`src/rtl/shift_div16.sv`:
```
// Radix-2 restoring shift-subtract divider, 16-bit unsigned, fixed 17-cycle latency.
// Define SHIFT_DIV16_REM_EN to drive the remainder on r; otherwise r is tied to zero.
module shift_div16 (
    input  logic        clk,
    input  logic        rst_n,
    input  logic        start,
    input  logic [15:0] a,
    input  logic [15:0] b,
    output logic [15:0] y,
    output logic [15:0] r,
    output logic        busy,
    output logic        done,
    output logic        dbz
);

    localparam logic [1:0] ST_IDLE = 2'd0;
    localparam logic [1:0] ST_RUN  = 2'd1;
    localparam logic [1:0] ST_FIN  = 2'd2;

    logic [1:0]  state_reg;
    logic [4:0]  cnt_reg;
    logic [15:0] dvd_reg;
    logic [15:0] dvs_reg;
    logic [16:0] pr_reg;
    logic [15:0] quo_reg;
    logic        zero_reg;
    logic        busy_reg;
    logic        done_reg;
    logic        dbz_reg;
    logic [15:0] y_reg;

    logic [16:0] pr_shift;
    logic [16:0] pr_diff;
    logic        pr_ge;

    always_comb begin
        pr_shift = {pr_reg[15:0], dvd_reg[15]};
        pr_ge    = (pr_shift >= {1'b0, dvs_reg});
        pr_diff  = pr_shift - {1'b0, dvs_reg};
    end

    always_ff @(posedge clk or negedge rst_n) begin
        if (!rst_n) begin
            state_reg <= ST_IDLE;
            cnt_reg   <= '0;
            dvd_reg   <= '0;
            dvs_reg   <= '0;
            pr_reg    <= '0;
            quo_reg   <= '0;
            zero_reg  <= 1'b0;
            busy_reg  <= 1'b0;
            done_reg  <= 1'b0;
            dbz_reg   <= 1'b0;
            y_reg     <= '0;
        end else begin
            done_reg <= 1'b0;
            case (state_reg)
                ST_IDLE: begin
                    if (start) begin
                        busy_reg <= 1'b1;
                        if (b != 16'd0) begin
                            dvd_reg   <= a;
                            dvs_reg   <= b;
                            pr_reg    <= '0;
                            quo_reg   <= '0;
                            cnt_reg   <= '0;
                            zero_reg  <= 1'b0;
                            dbz_reg   <= 1'b0;
                            state_reg <= ST_RUN;
                        end else begin
                            // Divide-by-zero: stage the saturated result and go straight to FIN.
                            quo_reg   <= 16'hFFFF;
                            pr_reg    <= {1'b0, a};
                            zero_reg  <= 1'b1;
                            state_reg <= ST_FIN;
                        end
                    end
                end
                ST_RUN: begin
                    dvd_reg <= {dvd_reg[14:0], 1'b0};
                    if (pr_ge) begin
                        pr_reg  <= pr_diff;
                        quo_reg <= {quo_reg[14:0], 1'b1};
                    end else begin
                        pr_reg  <= pr_shift;
                        quo_reg <= {quo_reg[14:0], 1'b0};
                    end
                    cnt_reg <= cnt_reg + 5'd1;
                    if (cnt_reg == 5'd15) begin
                        state_reg <= ST_FIN;
                    end
                end
                ST_FIN: begin
                    y_reg     <= quo_reg;
                    dbz_reg   <= zero_reg;
                    done_reg  <= 1'b1;
                    busy_reg  <= 1'b0;
                    state_reg <= ST_IDLE;
                end
                default: begin
                    state_reg <= ST_IDLE;
                    busy_reg  <= 1'b0;
                end
            endcase
        end
    end

`ifdef SHIFT_DIV16_REM_EN
    logic [15:0] r_reg;

    always_ff @(posedge clk or negedge rst_n) begin
        if (!rst_n) begin
            r_reg <= '0;
        end else if (state_reg == ST_FIN) begin
            r_reg <= pr_reg[15:0];
        end
    end

    assign r = r_reg;
`else
    assign r = 16'd0;
`endif

    assign y    = y_reg;
    assign busy = busy_reg;
    assign done = done_reg;
    assign dbz  = dbz_reg;

endmodule

```
`config.mk`:
```
export PLATFORM = ihp-sg13g2
export DESIGN_NAME = shift_div16
export DESIGN_NICKNAME = d
export VERILOG_FILES = /design/src/rtl/shift_div16.sv
export SDC_FILE = /design/constraint.sdc
export NUM_CORES = 1
export LEC_CHECK = 0
export BUFFER_PORTS_ARGS = -buffer_cell sg13g2_buf_2
export CAP_MARGIN = 25
export CELL_PAD_IN_SITES_DETAIL_PLACEMENT = 1
export CELL_PAD_IN_SITES_GLOBAL_PLACEMENT = 1
export CORE_MARGIN = 35
export CORE_UTILIZATION = 46
export CTS_CLUSTER_DIAMETER = 30
export DETAILED_ROUTE_END_ITERATION = 8
export GPL_TIMING_DRIVEN = 0
export PLACE_DENSITY = 0.83
export RECOVER_POWER = 50
export SYNTH_ARGS = -nofsm -noshare
export SYNTH_HDL_FRONTEND = slang
export SYNTH_SLANG_ARGS = --single-unit
```
`constraint.sdc`:
```
create_clock -name clk -period 2.2 [get_ports clk]
set_input_delay 0.55 -clock clk [delete_from_list [all_inputs] [get_ports clk]]
set_output_delay 0.55 -clock clk [all_outputs]
set_load 0.01 [all_outputs]
```
### Word-level counts from Yosys, hierarchy flattened

Index checks and enable logic that the tools add are counted.

| storage, ports and cells | value |
|---|---|
| register bits | 91 |
| input port bits | 35 |
| output and inout port bits | 35 |
| logic and storage cells | 57 |

| operators by class | value |
|---|---|
| add/subtract/negate cells | 2 |
| magnitude comparators | 1 |
| equal/unequal tests | 6 |
| muxes and demuxes | 25 |
| bitwise operators | 1 |
| reductions and logical operators | 11 |

Operators with widths:

| kind | number |
|---|---|
| $mux 16 | 7 |
| $pmux 16 s2 | 3 |
| $ge 17x16->1 | 1 |
| $reduce_bool 16->1 | 1 |
| $sub 16x16->16 | 1 |
| $mux 5 | 2 |
| $pmux 5 s2 | 1 |
| $reduce_and 3->1 | 3 |
| $reduce_and 2->1 | 4 |
| $mux 1 | 6 |
| $mux 2 | 3 |
| $ne 2x2->1 const B | 3 |
| $add 5x1->5 const B | 1 |
| $eq 5x4->1 const B | 1 |
| $pmux 1 s2 | 2 |
| $pmux 2 s2 | 1 |
| $reduce_bool 2->1 | 2 |
| $eq 2x1->1 const B | 1 |
| $eq 2x2->1 const B | 1 |
| $logic_not 2->1 | 1 |
| $not 1->1 | 1 |

### Longest topological paths before layout

Gate-level depths: netlist of the first run.

| depth | value |
|---|---|
| word-level depth | 4 |
| depth in mapped cells | 11 |
| gate-level depth less buffers | 9 |

### Worst setup path before layout of the first run

OpenSTA, ideal clock, no wires.

| path | value |
|---|---|
| path kind | input port to flip-flop |
| start point | input port b[13] |
| end point | register cnt_reg[0] |
| setup time | 0.117 ns |
| arrival time | 1.682 ns |
| required time | 2.083 ns |
| path slack | 0.401 ns |
| stages on the path | 9 |
| buffers on the path | 4 |
| cells stage by stage | nor4_1 -> and4_1 -> buf_1 -> and2_1 -> buf_1 -> nand2b_1 -> buf_1 -> buf_1 -> a21o_1 |

| on the way | value |
|---|---|
| longest elaborated chain between the ends | 3 |

RTL lines:

| what | RTL line | text |
|---|---|---|
| start, declared | 8 | `input logic [15:0] b,` |
| $reduce_bool 16->1 | 61 | `if (b != 16'd0) begin` |
| $ne 2x2->1 (no source line) | - |  |
| $reduce_and 3->1 (no source line) | - |  |
| end signal, assigned | 88 | `cnt_reg <= cnt_reg + 5'd1;` |
| end, declared | 21 | `logic [4:0] cnt_reg;` |

No other way between the ends.
A chain may end at the register's enable or synchronous reset.

### Worst setup path after layout of the first run

| path | value |
|---|---|
| start point | input port b[10] |
| end point | register quo_reg[11] |

| on the way | value |
|---|---|
| longest elaborated chain between the ends | 4 |

RTL lines:

| what | RTL line | text |
|---|---|---|
| $reduce_bool 16->1 | 61 |  |
| $mux 16 | 61 |  |
| $mux 16 | 59 | `if (start) begin` |
| $pmux 16 s2 | 57 | `case (state_reg)` |
| end signal, assigned | 83 | `quo_reg <= {quo_reg[14:0], 1'b1};` |
| end signal, assigned | 86 | `quo_reg <= {quo_reg[14:0], 1'b0};` |
| end, declared | 25 | `logic [15:0] quo_reg;` |

No other way between the ends. The select of a mux whose other input is x is not followed.

==> impl_metrics.py, run 1 <==
metrics = {
    "outcome": {
        "failed_checks": "fanout limit",
        "status": "complete, but fails checks",
    },
    "floorplanning": {
        "tap-cell-count": 0,
        "dieArea_mm2": 0.04491,
        "die_w_um": 211.9,
        "die_h_um": 211.9,
        "core_area_mm2": 0.01927,
        "ios": 70,
        "start_util_pct": 48.08,
        "rows": 36,
    },
    "routing": {
        "wire_per_inst_um": 32.62,
        "dr_wl_metal3_um": 9329,
        "wl_metal4_um": 1290,
        "dr.pass1.iters": 4,
        "wl_um": 24430,
        "vias": 4969,
        "ant_nets": 0,
        "vias_per_cell": 6.634,
        "drtIter0Drc": 377,
        "top_layer": "Metal4",
        "wl_metal2_um": 13810,
        "drc": 0,
    },
    "critical_path": {
        "crit_required_ns": 2.38,
        "critPathKind": "input pin to flop",
        "reg2reg_from": "pr_reg[4]$_DFFE_PN0P_",
        "startpoint_type": "input pin",
        "critPathMaxFanout": 8,
        "critPathCaptureType": "flop",
        "endpoint": "quo_reg[11]$_DFFE_PN0P_",
        "startpoint": "b[10]",
        "arrival_ns": 2.31,
        "reg2reg_depth": 11,
        "reg2reg_slack_ns": 0.17,
        "r2r_end": "pr_reg[12]$_DFFE_PN0P_",
    },
    "clocking": {
        "root_buffer": "buf_8",
        "cts_tree": "done",
        "path_clk_slew_ns": 0.03,
        "clock-sinks": 91,
        "htree_levels": 4,
        "cts_made_buffers": 17,
        "clk_latency_ns": 0.31,
        "clock_path_buffers": 2,
    },
    "global_routing": {
        "grt_first_pass_wirelength_um": 36960,
        "grt_overflow": 0,
        "grt_pass1_vias": 5083,
        "grt_max_degree": 17,
        "track_usage_pct": 7.106,
        "antenna_found_initial": 0,
    },
    "cells_and_area": {
        "synthToLayoutAreaGrowth_pct": 18.76,
        "antenna_cells": 0,
        "layout-drive-gt1-share_pct": 8.945,
        "fin_nets": 781,
        "post-route-util_pct": 57.10,
        "fillers": 1318,
    },
    "synth": {
        "post_synth.cell_area_avg_um2": 15.29,
        "yosysSeqAreaShare_pct": 48.12,
        "netlist_instances": 606,
        "ys_ff_latch": 91,
        "synthFlopType": "dfrbpq_1",
        "ys_types": 32,
        "synth_area_mm2": 0.009264,
        "yosys_warnings": 1,
    },
    "sta": {
        "hold_viol": 0,
        "min_period_over_period_pct": 97.00,
        "tightest_slew_ns": 0.2534,
        "slew_headroom_pct": 89.89,
        "fin_hold_ws_ns": 0.2817,
        "drv_fanout": 1,
        "min_period_ns": 2.134,
        "max_freq_ghz": 0.4686,
        "skew_ns": 0.01965,
        "rsz0062_at_grt": "false",
        "slew_viol_final": 0,
        "setup_viol_count_final": 0,
        "tns_ns": 0,
    },
    "run": {
        "drv_cap": 0,
    },
    "pwr": {
        "netSwitchingFraction_pct": 33.31,
        "p_leak_nw": 502.5,
        "p_int_mw": 5.582,
        "powerDensity_mw_per_mm2": 760.7,
        "power_mw": 8.370,
        "p_clk_share_pct": 19.3,
        "irDropWorstVdd_mv": 8.147,
        "pwr-share-seq_pct": 41.5,
        "pwr-share-comb_pct": 39.2,
        "p_switching_mw": 2.788,
    },
    "placed_design": {
        "place_congestion": 0.4880,
        "dpl.hpwl_um": 19460,
        "portBuffers": 52,
    },
    "worst_hold_path": {
        "hold_path.class": "flop to flop",
    },
}
## cell families after synthesis
logic type,share of synthesized area [%]
compound gates,19.42
simple gates,19.23
buf+inv,6.326
mux,4.936
flops,48.12
xor+xnor,1.880
other cells,0.07834
## layer usage
metal	up-vias	global-route usage, %
Metal1	2429	-
Metal2	2359	19.56
Metal3	181	9.817
Metal4	0	0.07667
Metal5	-	0
## layout make-up
| cell class | count | area [um^2] | area share [%] |
|---|---|---|---|
| multi-input combinational | 426 | 4218 | 38.34 |
| tie | 16 | 116.1 | 1.055 |
| buffer | 58 | 422.8 | 3.842 |
| inverter | 30 | 163.3 | 1.484 |
| clock buffer | 17 | 749.3 | 6.811 |
| clock inverter | 5 | 27.22 | 0.2474 |
| timing repair buffer | 106 | 847.3 | 7.701 |
| sequential | 91 | 4458 | 40.52 |
## cells in the mapped netlist (all sizes together) (9+ instances only)
cell / number / area, um^2
o21ai: 75 / 680.4
nand2: 74 / 537.1
nor2b: 11 / 99.79
mux2: 25 / 457.2
buf: 58 / 422.8
nor2: 37 / 268.5
dfrbpq: 91 / 4458
and2: 23 / 208.7
a22oi: 10 / 108.5
a21oi: 62 / 562.5
xnor2: 9 / 130.6
inv: 30 / 163.3
a21o: 9 / 114.3
nand3: 14 / 127.0
a221oi: 23 / 333.8
nand2b: 16 / 150.6
## critical path, cell delays in order
cell     delay (ns)
buf_2          0.07
nor4_1         0.22
and4_1         0.20
buf_1          0.16
and2_1         0.15
buf_1          0.13
buf_1          0.13
buf_1          0.20
buf_1          0.15
buf_2          0.15
a21oi_1        0.09
o21ai_1        0.10
## what timing repair did
action / in CTS / in global routing
gates resized for setup: 0 / 8
setup buffers: 3 / 4
cloned: 0 / 0
endpoints found under the setup margin: 12 / 33
hold buffers: 0 / 0
pin swaps: 2 / 2
## cells in the final DEF, fill, tap and decap left out, types with 3 or more instances in the layout
cell,instances
nand3_1,14
buf_1,120
nor2_1,37
nand4_1,5
buf_16,16
a21o_1,9
nand2b_1,15
or4_1,3
xor2_1,3
a21oi_1,61
o21ai_1,75
nor3_1,7
xnor2_1,9
a22oi_1,10
nor2b_1,11
tielo,16
or2_1,5
a221oi_1,23
mux2_1,23
inv_1,35
dfrbpq_1,91
buf_2,44
nor4_1,8
and2_1,23
nand2_1,74
## how the worst min path moves through the flow
stage | startpoint | to | depth (start not counted)
2_1_floorplan | dvd_reg[0]$_DFFE_PN0P_ | dvd_reg[0]$_DFFE_PN0P_ | 2
3_3_place_gp | dvd_reg[8]$_DFFE_PN0P_ | dvd_reg[8]$_DFFE_PN0P_ | 2
3_5_place_dp | dvd_reg[3]$_DFFE_PN0P_ | dvd_reg[3]$_DFFE_PN0P_ | 2
4_1_cts | dvd_reg[8]$_DFFE_PN0P_ | dvd_reg[8]$_DFFE_PN0P_ | 2
5_1_grt | dvd_reg[7]$_DFFE_PN0P_ | dvd_reg[7]$_DFFE_PN0P_ | 2
6_report | busy$_DFFE_PN0P_ | busy$_DFFE_PN0P_ | 2
## power by group through the flow
stage          sequential (mW)  combinational, mW  clock (mW)
6_report                  3.47               3.28        1.62
3_3_place_gp              3.47               2.81           0
5_1_grt                   3.53               3.62        1.70
3_5_place_dp              3.49               3.11           0
4_1_cts                   3.48               3.17        1.64
2_1_floorplan             3.39               2.24           0
## through the flow
step | area, um^2 | setup slack, ns | std cells
after floorplan | 9373 | 0.4006 | 621
after global placement | 9845 | -0.07133 | 673
after detailed placement | 10190 | -0.2824 | 720
after CTS | 10980 | 0.04343 | 745
after global routing | 11000 | 0.0008298 | 749
final | 11000 | 0.06602 | 749
No activity file was read; power rests on OpenSTA's default activity.
==> inputs of run 2 (changes only) <==
Settings changed: RECOVER_POWER 50 to not set, SLEW_MARGIN set to 20.
==> run 2 against run 1 <==
  * The flow still finishes with violations (fanout limit)
  * Clock power hardly changed
  * Die area stayed put
  * Cell count stayed put
  * Wire length hardly changed
  * Clock skew is 0.0017 ns lower
  * Largest power group unchanged
==> impl_metrics.py, run 2 (synthesis results as in run 1) <==
metrics = {
    "outcome": {
        "status": "complete, but fails checks",
        "failed_checks": "fanout limit",
    },
    "critical_path": {
        "crit_path_cell_trace": "buf_2 -> nor4_1 -> and4_1 -> buf_1 -> and2_1 -> buf_1 -> buf_1 -> buf_1 -> buf_1 -> buf_2 -> a21oi_1 -> o21ai_1",
        "startpoint_type": "input pin",
        "path_buf_inv": 7,
        "cp_slowest_cell": "nor4_1",
        "critPathKind": "input pin to flop",
        "arrival_ns": 2.31,
        "critical_path.top_delay_family": "buffers and inverters",
        "critPathCaptureType": "flop",
        "cpPeakStageDelay_ns": 0.22,
        "cpMostUsedCell": "buf_1",
        "critPathMaxFanout": 8,
        "crit_required_ns": 2.37,
    },
    "cells_and_area": {
        "synthToLayoutAreaGrowth_pct": 19.10,
        "post-route-util_pct": 57.26,
        "fin_cells": 749,
        "layout_common_cells": "buf_1 (103), dfrbpq_1 (91), o21ai_1 (75), nand2_1 (74)",
        "fin_area_mm2": 0.01103,
        "antenna_cells": 0,
        "fin_nets": 781,
        "final_common_cell": "buf_1",
        "layout-drive-gt1-share_pct": 11.21,
    },
    "floorplanning": {
        "dieArea_mm2": 0.04491,
        "start_util_pct": 48.08,
        "core_area_mm2": 0.01927,
        "rows": 36,
        "die_h_um": 211.9,
        "ios": 70,
        "tap-cell-count": 0,
        "die_w_um": 211.9,
    },
    "routing": {
        "drtIter0Drc": 394,
        "ant_nets": 0,
        "vias_per_cell": 6.664,
        "wire_per_inst_um": 32.62,
        "wl_um": 24430,
        "vias": 4991,
        "drc": 0,
        "dr.pass1.iters": 4,
    },
    "clocking": {
        "clock-sinks": 91,
        "clk_latency_ns": 0.31,
        "clock_path_buffers": 2,
        "root_buffer": "buf_8",
        "cts_tree": "done",
        "htree_levels": 4,
        "path_clk_slew_ns": 0.03,
        "cts_made_buffers": 17,
        "cts_hold_buf": 0,
    },
    "global_routing": {
        "grt_first_pass_wirelength_um": 36960,
        "grt_pass1_vias": 5083,
        "track_usage_pct": 7.106,
        "grt_max_degree": 17,
        "antenna_found_initial": 0,
        "grt_overflow": 0,
    },
    "sta": {
        "slew_headroom_pct": 89.90,
        "min_period_over_period_pct": 97.05,
        "slew_viol_final": 0,
        "max_freq_ghz": 0.4683,
        "hold_viol": 0,
        "setup_viol_count_final": 0,
        "skew_ns": 0.01790,
        "drv_fanout": 1,
        "min_period_ns": 2.135,
        "rsz0062_at_grt": "false",
        "tightest_slew_ns": 0.2533,
    },
    "run": {
        "drv_cap": 0,
    },
    "placed_design": {
        "portBuffers": 52,
        "dp.cells": 720,
        "place_congestion": 0.4880,
        "dpl_cell_area_mm2": 0.01019,
        "dpl.hpwl_um": 19460,
    },
    "pwr": {
        "powerDensity_mw_per_mm2": 758.5,
        "p_clk_share_pct": 19.3,
        "pwr-share-seq_pct": 41.5,
        "p_int_mw": 5.587,
        "pwr-share-comb_pct": 39.2,
        "netSwitchingFraction_pct": 33.23,
        "irDropWorstVdd_mv": 8.146,
        "p_switching_mw": 2.781,
        "p_leak_nw": 504.0,
    },
    "worst_hold_path": {
        "hold_path.class": "flop to flop",
    },
}
run 2: stage by stage:
stage	setup slack, ns	hold WS, ns	power, mW	TNS (ns)
floorplan	0.4006	0.2610	5.625	0
global placement	-0.07133	0.2700	6.281	-0.8387
detailed placement	-0.2824	0.2765	6.606	-5.524
CTS	0.04343	0.2863	8.281	0
global route	0.0008298	0.3008	8.860	0
finish	0.06479	0.2830	8.369	0
run 2: cell type report:
cell class	count	area [um^2]
Fill cell	1309	8236
Sequential cell	91	4458
Multi-Input combinational cell	426	4218
Timing Repair Buffer	106	878.2
Clock buffer	17	749.3
Buffer	58	422.8
Inverter	30	163.3
Tie cell	16	116.1
Clock inverter	5	27.22
run 2: worst reg2reg max path: cells and delay by family (launching register included):
family	cells	stage delay (ns)
and+or+nand+nor	2	0.38
AOI/OAI and AO/OA	6	0.96
DFF	1	0.16
buffers and inverters	3	0.37
run 2: final timing paths:
path                       cells after the start  slack, ns                        to              startpoint
setup / recovery                              12       0.06   quo_reg[11]$_DFFE_PN0P_                   b[10]
hold / removal                                 2       0.28    dvd_reg[7]$_DFFE_PN0P_  dvd_reg[7]$_DFFE_PN0P_
setup reg to reg                              11       0.17    pr_reg[12]$_DFFE_PN0P_   pr_reg[4]$_DFFE_PN0P_
hold reg to reg                                2       0.28    dvd_reg[7]$_DFFE_PN0P_  dvd_reg[7]$_DFFE_PN0P_
max in group asynchronous                      5       0.81  state_reg[1]$_DFFE_PN0P_                   rst_n
min in group asynchronous                      3       0.81          y[3]$_DFFE_PN0P_                   rst_n
run 2: repair_timing:
item,in CTS,in global routing
gates resized for setup,0,8
endpoints found under the setup margin,12,33
pin swaps,2,2
setup buffers,3,4
hold endpoints to repair,0,0
run 2: layer usage:
layer | vias to the layer above | track usage [%] | wire length [um]
Metal1 | 2434 | - | -
Metal2 | 2392 | 19.56 | 13820
Metal3 | 165 | 9.817 | 9358
Metal4 | 0 | 0.07667 | 1247
Metal5 | - | 0 | 0
run 2: power by group through the flow:
stage / Combinational, mW / Clock (mW) / Sequential [mW]
2_1_floorplan: 2.24 / 0 / 3.39
3_3_place_gp: 2.81 / 0 / 3.47
3_5_place_dp: 3.11 / 0 / 3.49
4_1_cts: 3.17 / 1.64 / 3.48
5_1_grt: 3.63 / 1.70 / 3.53
6_report: 3.28 / 1.61 / 3.48
==> inputs of run 3 (changes only) <==
Settings changed: BUFFER_PORTS_ARGS -buffer_cell sg13g2_buf_2 to -buffer_cell sg13g2_buf_4, CORE_MARGIN 35 to 25.
==> run 3 against run 2 <==
  * The run still ends with fanout limit unresolved
  * First-iteration DRC count fell by 4.8%
  * Combinational power rose by 3%
  * Total power rose by 1.5%
  * Maximum frequency rose by 2.9%
  * Via count fell by 0.10%
  * Clock skew fell by 0.0045 ns
  * Utilization rose by 0.28 points
  * Sequential power barely moved
  * Die area fell by 18%
  * Largest power group unchanged
==> impl_metrics.py, run 3 (synthesis results as in run 1) <==
metrics = {
    "worst_hold_path": {
        "hold_path.class": "flop to flop",
    },
    "clocking": {
        "root_buffer": "buf_8",
        "clock_path_buffers": 2,
        "cts_made_buffers": 17,
        "htree_levels": 4,
        "cts_tree": "done",
        "path_clk_slew_ns": 0.03,
        "clk_latency_ns": 0.30,
        "clock-sinks": 91,
    },
    "sta": {
        "skew_ns": 0.01337,
        "tightest_slew_ns": 0.3135,
        "slew_viol_final": 0,
        "slew_headroom_pct": 87.50,
        "min_period_ns": 2.076,
        "min_period_over_period_pct": 94.35,
        "drv_fanout": 1,
        "setup_viol_count_final": 0,
        "hold_viol": 0,
        "fin_hold_ws_ns": 0.2822,
        "max_freq_ghz": 0.4818,
    },
    "critical_path": {
        "crit_path_cell_trace": "buf_4 -> nor4_1 -> and4_1 -> buf_1 -> and2_1 -> buf_1 -> nand2b_1 -> buf_1 -> buf_2 -> buf_1 -> buf_1 -> nand2_1 -> o21ai_1",
        "startpoint_type": "input pin",
        "reg2reg_depth": 11,
        "r2r_end": "pr_reg[9]$_DFFE_PN0P_",
        "critPathCaptureType": "flop",
        "path_depth": 13,
        "critPathKind": "input pin to flop",
        "path_buf_inv": 7,
        "crit_required_ns": 2.36,
        "startpoint": "b[11]",
        "cp_slowest_cell": "and4_1",
        "cpMostUsedCell": "buf_1",
        "critPathMaxFanout": 8,
        "reg2reg_from": "pr_reg[3]$_DFFE_PN0P_",
        "critical_path.top_delay_family": "buffers and inverters",
        "cpPeakStageDelay_ns": 0.20,
        "reg2reg_slack_ns": 0.13,
        "arrival_ns": 2.23,
        "endpoint": "dvd_reg[6]$_DFFE_PN0P_",
    },
    "pwr": {
        "power_mw": 8.495,
        "irDropWorstVdd_mv": 12.97,
        "p_leak_nw": 520.9,
        "powerDensity_mw_per_mm2": 748.1,
    },
    "floorplanning": {
        "ios": 70,
        "die_h_um": 191.9,
        "core_area_mm2": 0.01974,
        "dieArea_mm2": 0.03683,
        "tap-cell-count": 0,
        "start_util_pct": 46.94,
        "die_w_um": 191.9,
        "rows": 37,
    },
    "cells_and_area": {
        "layout-drive-gt1-share_pct": 11.17,
        "layout_common_cells": "buf_1 (109), dfrbpq_1 (91), o21ai_1 (75), nand2_1 (74), a21oi_1 (61)",
        "fin_nets": 784,
        "final_common_cell": "buf_1",
        "synthToLayoutAreaGrowth_pct": 22.58,
        "antenna_cells": 0,
    },
    "outcome": {
        "status": "complete, but fails checks",
        "failed_checks": "fanout limit",
    },
    "global_routing": {
        "grt_overflow": 0,
        "grt_max_degree": 17,
        "track_usage_pct": 8.726,
        "antenna_found_initial": 0,
        "grt_pass1_vias": 5095,
        "grt_first_pass_wirelength_um": 36550,
    },
    "placed_design": {
        "portBuffers": 52,
        "place_congestion": 0.4979,
        "dpl.hpwl_um": 18670,
    },
    "routing": {
        "ant_nets": 0,
        "vias": 4986,
        "wire_per_inst_um": 31.74,
        "dr_wl_metal3_um": 9186,
        "vias_per_cell": 6.630,
        "top_layer": "Metal4",
        "wl_metal4_um": 1259,
        "dr.pass1.iters": 4,
        "drtIter0Drc": 375,
        "wl_um": 23870,
        "drc": 0,
        "wl_metal2_um": 13430,
    },
    "run": {
        "drv_cap": 0,
    },
}
run 3: tightest hold or removal path: stages (launching register included):
cell and delay (ns):
dfrbpq_1 0.17, nand2_1 0.04, o21ai_1 0.04
run 3: per-stage QoR:
| stage | std cells | area [um^2] | worst slack, ns | utilization [%] | setup TNS (ns) |
|---|---|---|---|---|---|
| after floorplan | 621 | 9373 | 0.4006 | - | 0 |
| after global placement | 673 | 10130 | -0.02321 | 51.31 | -0.02321 |
| after detailed placement | 720 | 10470 | -0.2544 | 53.04 | -5.001 |
| after CTS | 744 | 11270 | -0.03543 | 57.08 | -0.03543 |
| after global routing | 752 | 11360 | -0.01734 | 57.54 | -0.01734 |
| final | 752 | 11360 | 0.1242 | 57.54 | 0 |
run 3: layer usage:
| metal | global-route usage (%) | vias up |
|---|---|---|
| Metal5 | 0 | - |
| Metal4 | 0.6831 | 0 |
| Metal3 | 11.58 | 172 |
| Metal2 | 24.18 | 2373 |
| Metal1 | - | 2441 |
run 3: worst min path at each step:
stage / start / to / slack (ns) / depth (start not counted)
CTS: dvd_reg[8]$_DFFE_PN0P_ / dvd_reg[8]$_DFFE_PN0P_ / 0.28 / 2
floorplan: dvd_reg[0]$_DFFE_PN0P_ / dvd_reg[0]$_DFFE_PN0P_ / 0.26 / 2
global placement: dvd_reg[8]$_DFFE_PN0P_ / dvd_reg[8]$_DFFE_PN0P_ / 0.27 / 2
global route: dvd_reg[3]$_DFFE_PN0P_ / dvd_reg[3]$_DFFE_PN0P_ / 0.31 / 2
finish: dvd_reg[8]$_DFFE_PN0P_ / dvd_reg[8]$_DFFE_PN0P_ / 0.28 / 2
detailed placement: dvd_reg[8]$_DFFE_PN0P_ / dvd_reg[8]$_DFFE_PN0P_ / 0.28 / 2
run 3: report_power, final:
group          internal, mW  switching, mW
registers              3.16          0.326
logic                  1.38           2.00
clock network          1.09          0.531
run 3: area by class of cell:
cell class,count,area [um^2]
clock inverters,5,27.22
flip-flops and latches,91,4458
fillers,1318,8381
multi-input cells,426,4237
plain buffers,58,422.8
clock buffers,17,749.3
inverters,30,163.3
tie cells,16,116.1
repair buffers,109,1183
run 3: repair_timing:
action / 4_1_cts / 5_1_grt
hold endpoints to repair: 0 / 0
pin swaps: 1 / 4
endpoints found under the setup margin: 13 / 36
resized for setup: 1 / 9
hold buffers: 0 / 0
setup buffers: 2 / 8
